--- config.mk ---
export PLATFORM = asap7
export DESIGN_NAME = fetch_sequencer_flat
export DESIGN_NICKNAME = d
export VERILOG_FILES = /design/src/rtl/fetch_sequencer_pkg.sv /design/src/rtl/fetch_sequencer_if.sv /design/src/rtl/fetch_sequencer_sat_counter.sv /design/src/rtl/fetch_sequencer.sv /design/src/flat_wrapper.sv
export SDC_FILE = /design/constraint.sdc
export NUM_CORES = 1
export LEC_CHECK = 0
export ABC_AREA = 1
export BUFFER_PORTS_ARGS = -buffer_cell BUFx2_ASAP7_75t_R
export CAP_MARGIN = 20
export CORE_ASPECT_RATIO = 0.9
export CORE_MARGIN = 1.5
export CORE_UTILIZATION = 58
export CORNER = BC
export DETAILED_ROUTE_END_ITERATION = 8
export PLACE_DENSITY = 0.9
export SETUP_SLACK_MARGIN = 20.0
export SYNTH_ARGS = -nofsm -noshare
export SYNTH_HDL_FRONTEND = slang
export SYNTH_SLANG_ARGS = --single-unit
export TNS_END_PERCENT = 20
--- constraint.sdc ---
# times in ps, capacitances in fF
create_clock -name clk -period 490 [get_ports clk]
set_input_delay 122.5 -clock clk [delete_from_list [all_inputs] [get_ports clk]]
set_output_delay 122.5 -clock clk [all_outputs]
set_load 0.5 [all_outputs]
--- src/rtl/fetch_sequencer_pkg.sv ---
// Shared types and constants for the fetch-stage sequencer of the 5-stage RV64 pipeline.
package fetch_pkg;

    typedef enum logic [1:0] {
        BOOT  = 2'd0,
        RUN   = 2'd1,
        DRAIN = 2'd2,
        HALT  = 2'd3
    } state_t;

    localparam logic [63:0] PC_LIMIT_DEF = 64'h200;
    localparam logic [31:0] NOP_INSTR    = 32'h0000_0013;

endpackage

--- src/rtl/fetch_sequencer_if.sv ---
// Pipeline-facing signal bundle of the fetch sequencer: hazard/redirect inputs, control and status outputs.
interface fetch_sequencer_if #(
    parameter int CNT_W = 32
);
    logic [63:0]      pc_current;
    logic             branch_taken;
    logic [63:0]      pc_branch;
    logic             id_ex_mem_read;
    logic [4:0]       id_ex_rd;
    logic [4:0]       if_id_rs1;
    logic [4:0]       if_id_rs2;

    logic             pc_write;
    logic             pc_src;
    logic             if_id_write;
    logic             if_id_flush;
    logic             id_ex_flush;
    logic             ex_mem_flush;
    logic             halted;
    logic             fault;
    logic [CNT_W-1:0] cycle_count;
    logic [CNT_W-1:0] stall_count;
    logic [CNT_W-1:0] flush_count;

    modport master (
        output pc_current, branch_taken, pc_branch, id_ex_mem_read, id_ex_rd, if_id_rs1, if_id_rs2,
        input  pc_write, pc_src, if_id_write, if_id_flush, id_ex_flush, ex_mem_flush,
        input  halted, fault, cycle_count, stall_count, flush_count
    );

    modport slave (
        input  pc_current, branch_taken, pc_branch, id_ex_mem_read, id_ex_rd, if_id_rs1, if_id_rs2,
        output pc_write, pc_src, if_id_write, if_id_flush, id_ex_flush, ex_mem_flush,
        output halted, fault, cycle_count, stall_count, flush_count
    );
endinterface

--- src/rtl/fetch_sequencer_sat_counter.sv ---
// Saturating up-counter used for the sequencer performance statistics; holds at all-ones.
module sat_counter #(
    parameter int W = 32
) (
    input  logic         clk,
    input  logic         rst,
    input  logic         inc,
    output logic [W-1:0] count
);

    always_ff @(posedge clk or posedge rst) begin
        if (rst) begin
            count <= '0;
        end else if (inc && (count != '1)) begin
            count <= count + W'(1);
        end
    end

endmodule

--- src/rtl/fetch_sequencer.sv ---
// Fetch-stage sequencer: PC/pipeline-register control, load-use stalls, MEM-stage redirects,
// end-of-program drain and halt, plus cycle/stall/flush statistics.
module fetch_sequencer
    import fetch_pkg::*;
#(
    parameter logic [63:0] PC_LIMIT     = PC_LIMIT_DEF,
    parameter int          DRAIN_CYCLES = 4,
    parameter int          CNT_W        = 32
) (
    input  logic            clk,
    input  logic            rst,
    fetch_sequencer_if.slave bus
);

    localparam int          DW         = $clog2(DRAIN_CYCLES + 1);
    localparam logic [DW-1:0] DRAIN_INIT = DW'(DRAIN_CYCLES - 1);

    state_t          state, state_n;
    logic [DW-1:0]   drain_cnt, drain_cnt_n;
    logic            halted_r, fault_r;
    logic            set_fault, stall_inc, flush_inc;

    logic            pc_write, pc_src, if_id_write;
    logic            if_id_flush, id_ex_flush, ex_mem_flush;

    logic            lu, bf, br, at_limit, tgt_ok;

    assign lu       = bus.id_ex_mem_read && (bus.id_ex_rd != 5'd0) &&
                      ((bus.id_ex_rd == bus.if_id_rs1) || (bus.id_ex_rd == bus.if_id_rs2));
    assign bf       = bus.branch_taken && (bus.pc_branch[1:0] != 2'b00);
    assign br       = bus.branch_taken && !bf;
    assign at_limit = bus.pc_current >= (PC_LIMIT - 64'd4);
    assign tgt_ok   = bus.pc_branch < PC_LIMIT;

    always_comb begin
        pc_write     = 1'b1;
        pc_src       = 1'b0;
        if_id_write  = 1'b1;
        if_id_flush  = 1'b0;
        id_ex_flush  = 1'b0;
        ex_mem_flush = 1'b0;
        state_n      = state;
        drain_cnt_n  = drain_cnt;
        set_fault    = 1'b0;
        stall_inc    = 1'b0;
        flush_inc    = 1'b0;

        case (state)
            BOOT: begin
                pc_write     = 1'b0;
                if_id_flush  = 1'b1;
                id_ex_flush  = 1'b1;
                ex_mem_flush = 1'b1;
                state_n      = RUN;
            end
            RUN: begin
                // A redirect squashes the younger load-use pair, so it wins over the stall.
                if (bf) begin
                    pc_write     = 1'b0;
                    if_id_flush  = 1'b1;
                    id_ex_flush  = 1'b1;
                    ex_mem_flush = 1'b1;
                    set_fault    = 1'b1;
                    state_n      = HALT;
                end else if (br) begin
                    pc_src       = 1'b1;
                    if_id_flush  = 1'b1;
                    id_ex_flush  = 1'b1;
                    ex_mem_flush = 1'b1;
                    flush_inc    = 1'b1;
                end else if (lu) begin
                    pc_write     = 1'b0;
                    if_id_write  = 1'b0;
                    id_ex_flush  = 1'b1;
                    stall_inc    = 1'b1;
                end else if (at_limit) begin
                    pc_write     = 1'b0;
                    if_id_flush  = 1'b1;
                    state_n      = DRAIN;
                    drain_cnt_n  = DRAIN_INIT;
                end
            end
            DRAIN: begin
                pc_write    = 1'b0;
                if_id_flush = 1'b1;
                if (bf) begin
                    id_ex_flush  = 1'b1;
                    ex_mem_flush = 1'b1;
                    set_fault    = 1'b1;
                    state_n      = HALT;
                end else if (br && tgt_ok) begin
                    pc_write     = 1'b1;
                    pc_src       = 1'b1;
                    id_ex_flush  = 1'b1;
                    ex_mem_flush = 1'b1;
                    flush_inc    = 1'b1;
                    state_n      = RUN;
                end else if (br) begin
                    // Redirect past the end of the program: clean completion, not a fault.
                    id_ex_flush  = 1'b1;
                    ex_mem_flush = 1'b1;
                    state_n      = HALT;
                end else if (lu) begin
                    if_id_write  = 1'b0;
                    id_ex_flush  = 1'b1;
                    stall_inc    = 1'b1;
                end else if (drain_cnt == '0) begin
                    state_n      = HALT;
                end else begin
                    drain_cnt_n  = drain_cnt - DW'(1);
                end
            end
            HALT: begin
                pc_write     = 1'b0;
                if_id_write  = 1'b0;
                if_id_flush  = 1'b1;
                id_ex_flush  = 1'b1;
                ex_mem_flush = 1'b1;
            end
            default: begin
                state_n = BOOT;
            end
        endcase
    end

    always_ff @(posedge clk or posedge rst) begin
        if (rst) begin
            state     <= BOOT;
            drain_cnt <= '0;
            halted_r  <= 1'b0;
            fault_r   <= 1'b0;
        end else begin
            state     <= state_n;
            drain_cnt <= drain_cnt_n;
            if (state_n == HALT) halted_r <= 1'b1;
            if (set_fault)       fault_r  <= 1'b1;
        end
    end

    sat_counter #(.W(CNT_W)) u_cycle_cnt (
        .clk   (clk),
        .rst   (rst),
        .inc   (state != HALT),
        .count (bus.cycle_count)
    );

    sat_counter #(.W(CNT_W)) u_stall_cnt (
        .clk   (clk),
        .rst   (rst),
        .inc   (stall_inc),
        .count (bus.stall_count)
    );

    sat_counter #(.W(CNT_W)) u_flush_cnt (
        .clk   (clk),
        .rst   (rst),
        .inc   (flush_inc),
        .count (bus.flush_count)
    );

    assign bus.pc_write     = pc_write;
    assign bus.pc_src       = pc_src;
    assign bus.if_id_write  = if_id_write;
    assign bus.if_id_flush  = if_id_flush;
    assign bus.id_ex_flush  = id_ex_flush;
    assign bus.ex_mem_flush = ex_mem_flush;
    assign bus.halted       = halted_r;
    assign bus.fault        = fault_r;

endmodule
--- src/flat_wrapper.sv ---
// flat-port wrapper written by rule: the top's interface ports become plain ports
module fetch_sequencer_flat import fetch_pkg::*;
#(
    parameter logic [63:0] PC_LIMIT     = PC_LIMIT_DEF,
    parameter int          DRAIN_CYCLES = 4,
    parameter int          CNT_W        = 32
)
  (clk, rst, bus_pc_current, bus_branch_taken, bus_pc_branch, bus_id_ex_mem_read, bus_id_ex_rd, bus_if_id_rs1, bus_if_id_rs2, bus_pc_write, bus_pc_src, bus_if_id_write, bus_if_id_flush, bus_id_ex_flush, bus_ex_mem_flush, bus_halted, bus_fault, bus_cycle_count, bus_stall_count, bus_flush_count);
  fetch_sequencer_if #(.CNT_W(CNT_W)) bus_i ();
  input  logic clk;
  input  logic rst;
  input wire logic [$bits(bus_i.pc_current)-1:0] bus_pc_current;
  input wire logic [$bits(bus_i.branch_taken)-1:0] bus_branch_taken;
  input wire logic [$bits(bus_i.pc_branch)-1:0] bus_pc_branch;
  input wire logic [$bits(bus_i.id_ex_mem_read)-1:0] bus_id_ex_mem_read;
  input wire logic [$bits(bus_i.id_ex_rd)-1:0] bus_id_ex_rd;
  input wire logic [$bits(bus_i.if_id_rs1)-1:0] bus_if_id_rs1;
  input wire logic [$bits(bus_i.if_id_rs2)-1:0] bus_if_id_rs2;
  output wire logic [$bits(bus_i.pc_write)-1:0] bus_pc_write;
  output wire logic [$bits(bus_i.pc_src)-1:0] bus_pc_src;
  output wire logic [$bits(bus_i.if_id_write)-1:0] bus_if_id_write;
  output wire logic [$bits(bus_i.if_id_flush)-1:0] bus_if_id_flush;
  output wire logic [$bits(bus_i.id_ex_flush)-1:0] bus_id_ex_flush;
  output wire logic [$bits(bus_i.ex_mem_flush)-1:0] bus_ex_mem_flush;
  output wire logic [$bits(bus_i.halted)-1:0] bus_halted;
  output wire logic [$bits(bus_i.fault)-1:0] bus_fault;
  output wire logic [$bits(bus_i.cycle_count)-1:0] bus_cycle_count;
  output wire logic [$bits(bus_i.stall_count)-1:0] bus_stall_count;
  output wire logic [$bits(bus_i.flush_count)-1:0] bus_flush_count;
  assign bus_i.pc_current = bus_pc_current;
  assign bus_i.branch_taken = bus_branch_taken;
  assign bus_i.pc_branch = bus_pc_branch;
  assign bus_i.id_ex_mem_read = bus_id_ex_mem_read;
  assign bus_i.id_ex_rd = bus_id_ex_rd;
  assign bus_i.if_id_rs1 = bus_if_id_rs1;
  assign bus_i.if_id_rs2 = bus_if_id_rs2;
  assign bus_pc_write = bus_i.pc_write;
  assign bus_pc_src = bus_i.pc_src;
  assign bus_if_id_write = bus_i.if_id_write;
  assign bus_if_id_flush = bus_i.if_id_flush;
  assign bus_id_ex_flush = bus_i.id_ex_flush;
  assign bus_ex_mem_flush = bus_i.ex_mem_flush;
  assign bus_halted = bus_i.halted;
  assign bus_fault = bus_i.fault;
  assign bus_cycle_count = bus_i.cycle_count;
  assign bus_stall_count = bus_i.stall_count;
  assign bus_flush_count = bus_i.flush_count;
  fetch_sequencer #(.PC_LIMIT(PC_LIMIT), .DRAIN_CYCLES(DRAIN_CYCLES), .CNT_W(CNT_W)) u_core (.clk(clk), .rst(rst), .bus(bus_i));
endmodule
==> flow_summary.toml, run 1 <==
[setup_path]
slowest_delay_ps = 36
critPathRequiredTime_ps = 368
crit_fanout = 11
r2r_cells = 10
path_cells = "BUFx2, XOR2x2, NOR2x1, NAND3x1, NAND2x1, NAND2x1, NOR2x1, NOR2x1, BUFx2"
worst-path-stages = 9
crit_slowest_cell = "NOR2x1"
cpMostUsedCell = "NOR2x1"
worstPathArrival_ps = 287
cp_top_family = "simple AND/OR/NAND/NOR gates"
worstSetupPathType = "in2out"
critPathLaunchType = "input port"
crit_buf_inv = 2
end_kind = "output pin"

[floorplan]
ios = 251
dieArea_um2 = 278
placeableCoreArea_um2 = 182
start_util_pct = 59.5
die_height_um = 16.0
die_w_um = 17.4
rows = 47

[synthesis]
synthFlopType = "DFFASRHQNx1"
synth_top_area_cell = "DFFASRHQNx1"
syn_area_per_cell_um2 = 0.133
synth_cells = 818
netlist_top_cells_area = "DFFASRHQNx1, XOR2x2, NAND2x1"
syn_area_um2 = 108
yosysWarnings = 1
yosys_register_bits = 103
yosysMostFrequentCell = "INVx1"
synth_top_area_share_pct = 36.0
synth.distinct_cells = 38
yosysSeqAreaShare_pct = 36.0
synthArstFlopShare_pct = 100
yosys-top-cells-count = "INVx1, NAND2x1, DFFASRHQNx1"

[sta]
fin_crit_ps = 409
tightest_slew_ps = 192
clock.fmax_ghz = 2.44
layout_setup_ws_ps = 80.9
rsz0062_at_grt = "false"
setup_viol = 0
fin_skew_ps = 4.67
slew_viol_final = 0
hold_violations = 0
relSlewSlack_pct = 40.0
min_period_over_period_pct = 83.5
setup_tns_ps = 0

[clock_tree]
clockRootBuffer = "BUFx4"
clk_latency_ps = 51
post_cts_resized = 0
h-tree-depth = 3
cts_made_buffers = 9
cts_tree = "done"
clockBufferDepth = 2
cts.sinks = 103
clkSlewWorstSetupHoldPaths_ps = 21
hold_buffers = 0
postCtsSetupRepairBufs = 0

[route]
wl_m2_um = 789
top_layer = "M5"
m3_length_um = 1160
first_pass_iters = 4
wl_um = 2390
via_per_inst = 6.49
drt-initial-drc-count = 126
wl_per_cell_um = 1.90
postRouteAntennaNets = 0
wl_m4_um = 349
drt_drc_violations_left = 0
vias = 8170

[final_layout]
fin_util_pct = 73.4
nFillCells = 948
drive_above_1_share_pct = 34.9
post_layout_nonfiller_instances = 1258
syn2layout_area_growth_pct = 23.3
seq_area_um2 = 39.0
multi_input_area_um2 = 61.8
diodes = 0
final_nets = 1308

[place]
post-dp-hpwl_um = 2000
post-place-ws_ps = 82.9
dp_cells = 1244
io_buffer_count = 241
gp_congestion = 0.642

[power_and_ir_drop]
p_per_area_nw_per_um2 = 3570
p_total_uw = 478
leakagePower_nw = 76.2
peakVddDrop_uv = 1760

[global_routing]
gr-total-overflow = 0
grt_use_total_pct = 10.4
grt_pass1_vias = 7872
grt_max_degree = 104
grt_pass1_wl_um = 3830

[worst_hold_path]
worstHoldPathCells = 1
hold_class = "reg2reg"

[outcome]
outcome = "complete, no violations"

[run]
drv_cap = 0
cell usage in the layout (no fill, tap or decap), types with 2 or more instances in the layout:
cell | netlist | layout
BUFx4 | 0 | 9
NAND2x1 | 116 | 115
AND3x1 | 41 | 41
BUFx6f | 3 | 4
XOR2x1 | 3 | 3
OR4x1 | 26 | 26
OAI21x1 | 59 | 59
BUFx2 | 9 | 242
NOR3x2 | 2 | 2
INVx3 | 2 | 3
AND4x1 | 12 | 12
OR4x2 | 2 | 2
XOR2x2 | 69 | 69
TIEHIx1 | 1 | 103
NAND2x2 | 11 | 12
DFFASRHQNx1 | 103 | 103
NAND3x2 | 3 | 3
INVx1 | 130 | 129
NAND3x1 | 11 | 11
INVx2 | 5 | 6
AND3x4 | 2 | 2
AOI211x1 | 2 | 2
INVx4 | 0 | 2
AND2x2 | 32 | 32
NOR2x1 | 98 | 98
OR2x2 | 3 | 3
AND5x1 | 2 | 2
OA21x2 | 3 | 3
OR3x1 | 5 | 5
AO21x1 | 13 | 13
AOI21x1 | 29 | 29
NOR3x1 | 5 | 5
XNOR2x2 | 3 | 3
NOR2x2 | 6 | 6
final cells by class:
| class | instances | area share [%] |
|---|---|---|
| clock buffers | 11 | 0.872 |
| well taps | 94 | 2.05 |
| flip-flops and latches | 103 | 29.2 |
| tie cells | 103 | 3.37 |
| multi-input cells | 562 | 46.2 |
| inverters | 137 | 4.59 |
| clock inverters | 3 | 0.185 |
| repair buffers | 245 | 13.6 |
flip-flops by register name, indices dropped and copies added, names as in the netlist:
| register | flops |
|---|---|
| u_core.state | 2 |
| u_core.u_flush_cnt.count | 32 |
| u_core.drain_cnt | 3 |
| u_core.bus.fault | 1 |
| u_core.u_stall_cnt.count | 32 |
| u_core.bus.halted | 1 |
| u_core.u_cycle_cnt.count | 32 |
final timing paths:
check                                            start                     endpoint  slack, ps
setup / recovery                       bus_id_ex_rd[4]              bus_if_id_write         81
hold / removal                       u_core.bus.halted            u_core.bus.halted         37
setup reg to reg           u_core.u_flush_cnt.count[0]  u_core.u_flush_cnt.count[7]        160
hold reg to reg                      u_core.bus.halted            u_core.bus.halted         37
max in group asynchronous                          rst  u_core.u_flush_cnt.count[2]        337
min in group asynchronous                          rst  u_core.u_cycle_cnt.count[4]         94
cells by family (layout without fill, tap and decap cells):
logic type	after synthesis	in the layout	share of synthesized area, %
xor gates and xnor gates	75	75	11.1
and+or+nand+nor	380	380	34.5
other	1	103	0.0403
DFF	103	103	36.0
buffers and inverters	152	396	7.06
AOI/OAI and AO/OA	107	107	11.3
per-stage QoR:
step	hold WS (ps)	cell area [um^2]
6_report	37.1	134
3_5_place_dp	37.4	132
4_1_cts	37.4	134
3_3_place_gp	36.8	132
5_1_grt	38.3	134
2_1_floorplan	35.8	113
routing by layer:
metal,track usage [%],vias up
M7,0,-
M6,0,0
M5,2.60,0
M4,6.46,118
M3,20.9,588
M2,21.1,4320
M1,-,3144
power by group:
part / internal (mW) / leakage, nW / switching, mW
Combinational: 0.0483 / 64.1 / 0.0474
Sequential: 0.211 / 11.1 / 0.00928
Clock: 0.0596 / 1.06 / 0.103
Total: 0.318 / 76.2 / 0.159
No activity file was read; power rests on OpenSTA's default activity.
==> run 2, diff against run 1 <==
--- a/config.mk
+++ b/config.mk
@@ -10,10 +10,10 @@
 export CAP_MARGIN = 20
 export CORE_ASPECT_RATIO = 0.9
 export CORE_MARGIN = 1.5
-export CORE_UTILIZATION = 58
+export CORE_UTILIZATION = 54
 export CORNER = BC
 export DETAILED_ROUTE_END_ITERATION = 8
-export PLACE_DENSITY = 0.9
+export PLACE_DENSITY = 0.85
 export SETUP_SLACK_MARGIN = 20.0
 export SYNTH_ARGS = -nofsm -noshare
 export SYNTH_HDL_FRONTEND = slang
==> constraint.sdc (replaced) <==
# times in ps, capacitances in fF
create_clock -name clk -period 415 [get_ports clk]
set_input_delay 103.75 -clock clk [delete_from_list [all_inputs] [get_ports clk]]
set_output_delay 103.75 -clock clk [all_outputs]
set_load 0.5 [all_outputs]
==> run 2 against run 1 <==
Against the previous run: wire length is 0.54% lower; largest cell class unchanged; critical endpoint is now bus_if_id_flush; non-clock buffer count increased by 4; largest power group unchanged; sequential power grew 18%; cell count rose by 0.79%.
==> flow_summary.toml, run 2 (synthesis gave the netlist of run 1 again) <==
[route]
first_pass_iters = 4
wl_m4_um = 357
vias = 8002
m3_length_um = 1090
postRouteAntennaNets = 0
drt-initial-drc-count = 145
drt_drc_violations_left = 0
wl_um = 2380
via_per_inst = 6.31
wl_m2_um = 818
wl_per_cell_um = 1.87

[worst_hold_path]
hold_class = "reg2reg"
worstHoldPathCells = 1

[floorplan]
rows = 49
ios = 251
placeableCoreArea_um2 = 197
die_w_um = 17.9
start_util_pct = 55.0
dieArea_um2 = 295
die_height_um = 16.4

[final_layout]
final_common_cell = "BUFx2"
final_cell_mix = "BUFx2, INVx1, NAND2x1"
final_nets = 1312
diodes = 0
nFillCells = 1086
syn2layout_area_growth_pct = 24.1
post_layout_nonfiller_instances = 1268
reg.largest.list = "u_core.u_cycle_cnt.count (32), u_core.u_flush_cnt.count (32), u_core.u_stall_cnt.count (32)"
drive_above_1_share_pct = 35.2

[clock_tree]
hold_buffers = 0
clk_latency_ps = 50
cts.sinks = 103
post_cts_resized = 0
clkSlewWorstSetupHoldPaths_ps = 21
postCtsSetupRepairBufs = 0
clockBufferDepth = 2
clockRootBuffer = "BUFx4"
cts_made_buffers = 9
cts_tree = "done"
h-tree-depth = 3

[setup_path]
critPathRequiredTime_ps = 311
worstSetupPathType = "in2out"
worstPathArrival_ps = 255
critPathLaunchType = "input port"
crit_fanout = 5
end_kind = "output pin"
r2r_cells = 11

[place]
post-dp-hpwl_um = 2010
dp_cells = 1252
gp_congestion = 0.628
io_buffer_count = 241

[run]
drv_cap = 0

[power_and_ir_drop]
peakVddDrop_uv = 2320
p_per_area_nw_per_um2 = 4360
leakagePower_nw = 77.0

[sta]
fin_skew_ps = 4.00
setup_viol = 0
hold_violations = 0
slew_viol_final = 0
rsz0062_at_grt = "false"
relSlewSlack_pct = 54.2
clock.fmax_ghz = 2.79
tightest_slew_ps = 147
min_period_over_period_pct = 86.5
fin_crit_ps = 359
setup_tns_ps = 0

[global_routing]
grt_max_degree = 42
grt_pass1_vias = 7665
grt_pass1_wl_um = 3710
gr-total-overflow = 0
grt_use_total_pct = 9.66

[outcome]
outcome = "complete, no violations"
## run 2: where the power goes
part / internal [mW] / total [mW] / switching, mW
Sequential: 0.248 / 0.259 / 0.0109
Clock: 0.0910 / 0.213 / 0.122
Combinational: 0.0575 / 0.114 / 0.0562
Total: 0.397 / 0.586 / 0.189
## run 2: per-stage QoR
step	hold WS, ps	util, %	power (mW)	area, um^2	worst slack (ps)
3_3_place_gp	37.5	67.4	0.380	133	55.8
4_1_cts	37.9	68.2	0.590	135	55.1
2_1_floorplan	35.8	-	0.336	113	91.1
3_5_place_dp	37.6	67.4	0.381	133	55.2
5_1_grt	39.2	68.2	0.606	135	49.3
6_report	37.7	68.2	0.586	135	56.1
## run 2: routing by layer
| layer | global-route usage (%) | up-vias | share of wire (%) |
|---|---|---|---|
| M2 | 19.2 | 4228 | 34 |
| M1 | - | 3154 | - |
| M5 | 2.99 | 0 | 4.5 |
| M6 | 0 | 0 | 0 |
| M4 | 6.51 | 120 | 15 |
| M7 | 0 | - | 0 |
| M3 | 18.8 | 500 | 46 |
## run 2: critical path: stages
cell and delay [ps]:
BUFx2 14, XOR2x2 25, NOR2x1 9, NAND3x1 13, NAND2x1 11, NAND2x1 22, NAND2x1 12, NAND2x1 13
OR2x2 16, BUFx2 13
## run 2: path summary, 6_finish.rpt
path	from	end	slack (ps)
setup / recovery	bus_id_ex_rd[4]	bus_if_id_flush	56
hold / removal	u_core.bus.halted	u_core.bus.halted	38
setup reg to reg	u_core.u_cycle_cnt.count[1]	u_core.u_cycle_cnt.count[5]	113
hold reg to reg	u_core.bus.halted	u_core.bus.halted	38
max in group asynchronous	rst	u_core.u_stall_cnt.count[5]	250
min in group asynchronous	rst	u_core.u_cycle_cnt.count[5]	83
## run 2: final cells by class
class / instances / area [um^2] / area share [%]
clock buffer: 14 / 1.55 / 1.15
clock inverter: 2 / 0.160 / 0.119
inverter: 137 / 6.14 / 4.56
multi-input combinational: 562 / 61.8 / 45.9
sequential: 103 / 39.0 / 29.0
tap: 98 / 2.86 / 2.12
tie: 103 / 4.51 / 3.35
timing repair buffer: 249 / 18.6 / 13.8
==> run 3, diff against run 2 <==
==> constraint.sdc (replaced) <==
# times in ps, capacitances in fF
create_clock -name clk -period 350 [get_ports clk]
set_input_delay 70 -clock clk [delete_from_list [all_inputs] [get_ports clk]]
set_output_delay 70 -clock clk [all_outputs]
set_load 0.5 [all_outputs]
==> run 3 against run 2 <==
Against the previous run: setup slack worse by 22 ps; first-iteration DRC count is 5.5% higher; die area stayed put; clock power is 22% higher; highest routed layer unchanged; worst hold slack worse by 2.1 ps; register-to-register slack worse by 59 ps; non-clock buffer count stayed put.
==> flow_summary.toml, run 3 (synthesis gave the netlist of run 1 again) <==
[sta]
slew_viol_final = 0
tightest_slew_ps = 119
clock.fmax_ghz = 3.17
setup_viol = 0
fin_crit_ps = 316
relSlewSlack_pct = 62.7
min_period_over_period_pct = 90.2
fin_skew_ps = 4.57
rsz0062_at_grt = "false"
hold_violations = 0
setup_tns_ps = 0

[final_layout]
final_nets = 1312
post_layout_nonfiller_instances = 1268
final_cell_mix = "BUFx2, INVx1, NAND2x1"
diodes = 0
drive_above_1_share_pct = 35.2
reg.largest.list = "u_core.u_cycle_cnt.count (32), u_core.u_flush_cnt.count (32), u_core.u_stall_cnt.count (32)"
final_common_cell = "BUFx2"
syn2layout_area_growth_pct = 24.2

[floorplan]
placeableCoreArea_um2 = 197
ios = 251
die_height_um = 16.4
start_util_pct = 55.0
rows = 49
die_w_um = 17.9
dieArea_um2 = 295

[power_and_ir_drop]
combPwrFrac_pct = 19.2
switching_power_uw = 229
peakVddDrop_uv = 2650
leakagePower_nw = 77.1
swShare_pct = 32.6
p_total_uw = 703
p_int_uw = 473
p_clk_share_pct = 37.0
sequentialPowerShare_pct = 43.7
p_per_area_nw_per_um2 = 5220

[clock_tree]
clkSlewWorstSetupHoldPaths_ps = 22
clockBufferDepth = 2
cts_made_buffers = 9
post_cts_resized = 0
hold_buffers = 0
cts_tree = "done"
h-tree-depth = 3
postCtsSetupRepairBufs = 0
cts.sinks = 103
clk_latency_ps = 51
clockRootBuffer = "BUFx4"

[setup_path]
end_kind = "output pin"
cpMostUsedCell = "NOR2x1"
cp_top_family = "buffers and inverters"
critPathRequiredTime_ps = 280
critPathLaunchType = "flip-flop"
worstSetupPathType = "reg2out"
crit_buf_inv = 4
path_cells = "INVx1, NOR2x1, INVx1, AO21x1, NOR2x1, BUFx3, NOR2x1, BUFx2"
worstPathArrival_ps = 246
crit_slowest_cell = "DFFASRHQNx1"
crit_fanout = 10
slowest_delay_ps = 54

[place]
dp_cells = 1252
gp_congestion = 0.627
post-dp-hpwl_um = 2010
io_buffer_count = 241

[worst_hold_path]
hold_class = "in2async"

[route]
wl_per_cell_um = 1.87
first_pass_iters = 5
via_per_inst = 6.36
drt-initial-drc-count = 153
wl_um = 2370
postRouteAntennaNets = 0
vias = 8063
drt_drc_violations_left = 0

[run]
drv_cap = 0

[global_routing]
grt_pass1_wl_um = 3710
grt_max_degree = 39
gr-total-overflow = 0
grt_pass1_vias = 7714
grt_use_total_pct = 9.66

[outcome]
outcome = "complete, no violations"
==> run 3: cell count changes in the layout (fill, tap and decap cells not counted) <==
cell	change
BUFx12	+1
INVx3	+1
BUFx2	-2
BUFx8	-1
INVx4	+1
==> run 3: cell type report <==
| cell class | instances | area (um^2) |
|---|---|---|
| clock buffers | 12 | 1.46 |
| flip-flops and latches | 103 | 39.0 |
| repair buffers | 249 | 18.6 |
| well taps | 98 | 2.86 |
| multi-input cells | 562 | 61.8 |
| inverters | 137 | 6.14 |
| fillers | 1041 | 62.5 |
| clock inverters | 4 | 0.321 |
| tie cells | 103 | 4.51 |
==> run 3: worst register-to-register path: stages (launching register included) <==
cell	delay, ps
DFFASRHQNx1	56
NOR2x1	21
AND2x4	21
AND3x4	21
NAND3x2	20
NOR2x2	19
NAND2x2	14
NOR2x2	22
NAND2x2	44
NAND2x1	20
XOR2x2	27
==> run 3: per-stage QoR <==
stage	instance area (um^2)	setup slack [ps]	hold WS (ps)	util [%]
3_3_place_gp	133	42.9	37.5	67.4
2_1_floorplan	113	90.6	35.8	-
3_5_place_dp	133	42.0	37.7	67.4
6_report	135	34.2	35.6	68.3
4_1_cts	135	31.8	35.7	68.3
5_1_grt	135	22.0	35.6	68.3
==> run 3: path summary, 6_finish.rpt <==
kind / startpoint / end / slack [ps] / depth (start not counted)
setup / recovery: u_core.state[0] / bus_if_id_write / 34 / 8
hold / removal: rst / u_core.u_cycle_cnt.count[1] / 36 / 2
setup reg to reg: u_core.u_cycle_cnt.count[1] / u_core.u_cycle_cnt.count[16] / 53 / 10
hold reg to reg: u_core.bus.fault / u_core.bus.fault / 38 / 1
max in group asynchronous: rst / u_core.u_stall_cnt.count[12] / 235 / 3
min in group clk: bus_branch_taken / u_core.state[0] / 37 / 3
==> run 3: power groups by stage <==
stage	combinational [mW]	sequential, mW	clock, mW
3_3_place_gp	0.133	0.317	0
3_5_place_dp	0.135	0.317	0
6_report	0.135	0.307	0.260
2_1_floorplan	0.0812	0.317	0
5_1_grt	0.142	0.309	0.275
4_1_cts	0.135	0.308	0.265
==> run 3: metal layers <==
metal,vias to the layer above,track usage [%],routed length (um)
M1,3155,-,-
M2,4286,19.5,824
M3,524,19.3,1110
M4,98,6.08,348
M5,0,2.52,84
M6,0,0,0
M7,-,0,0
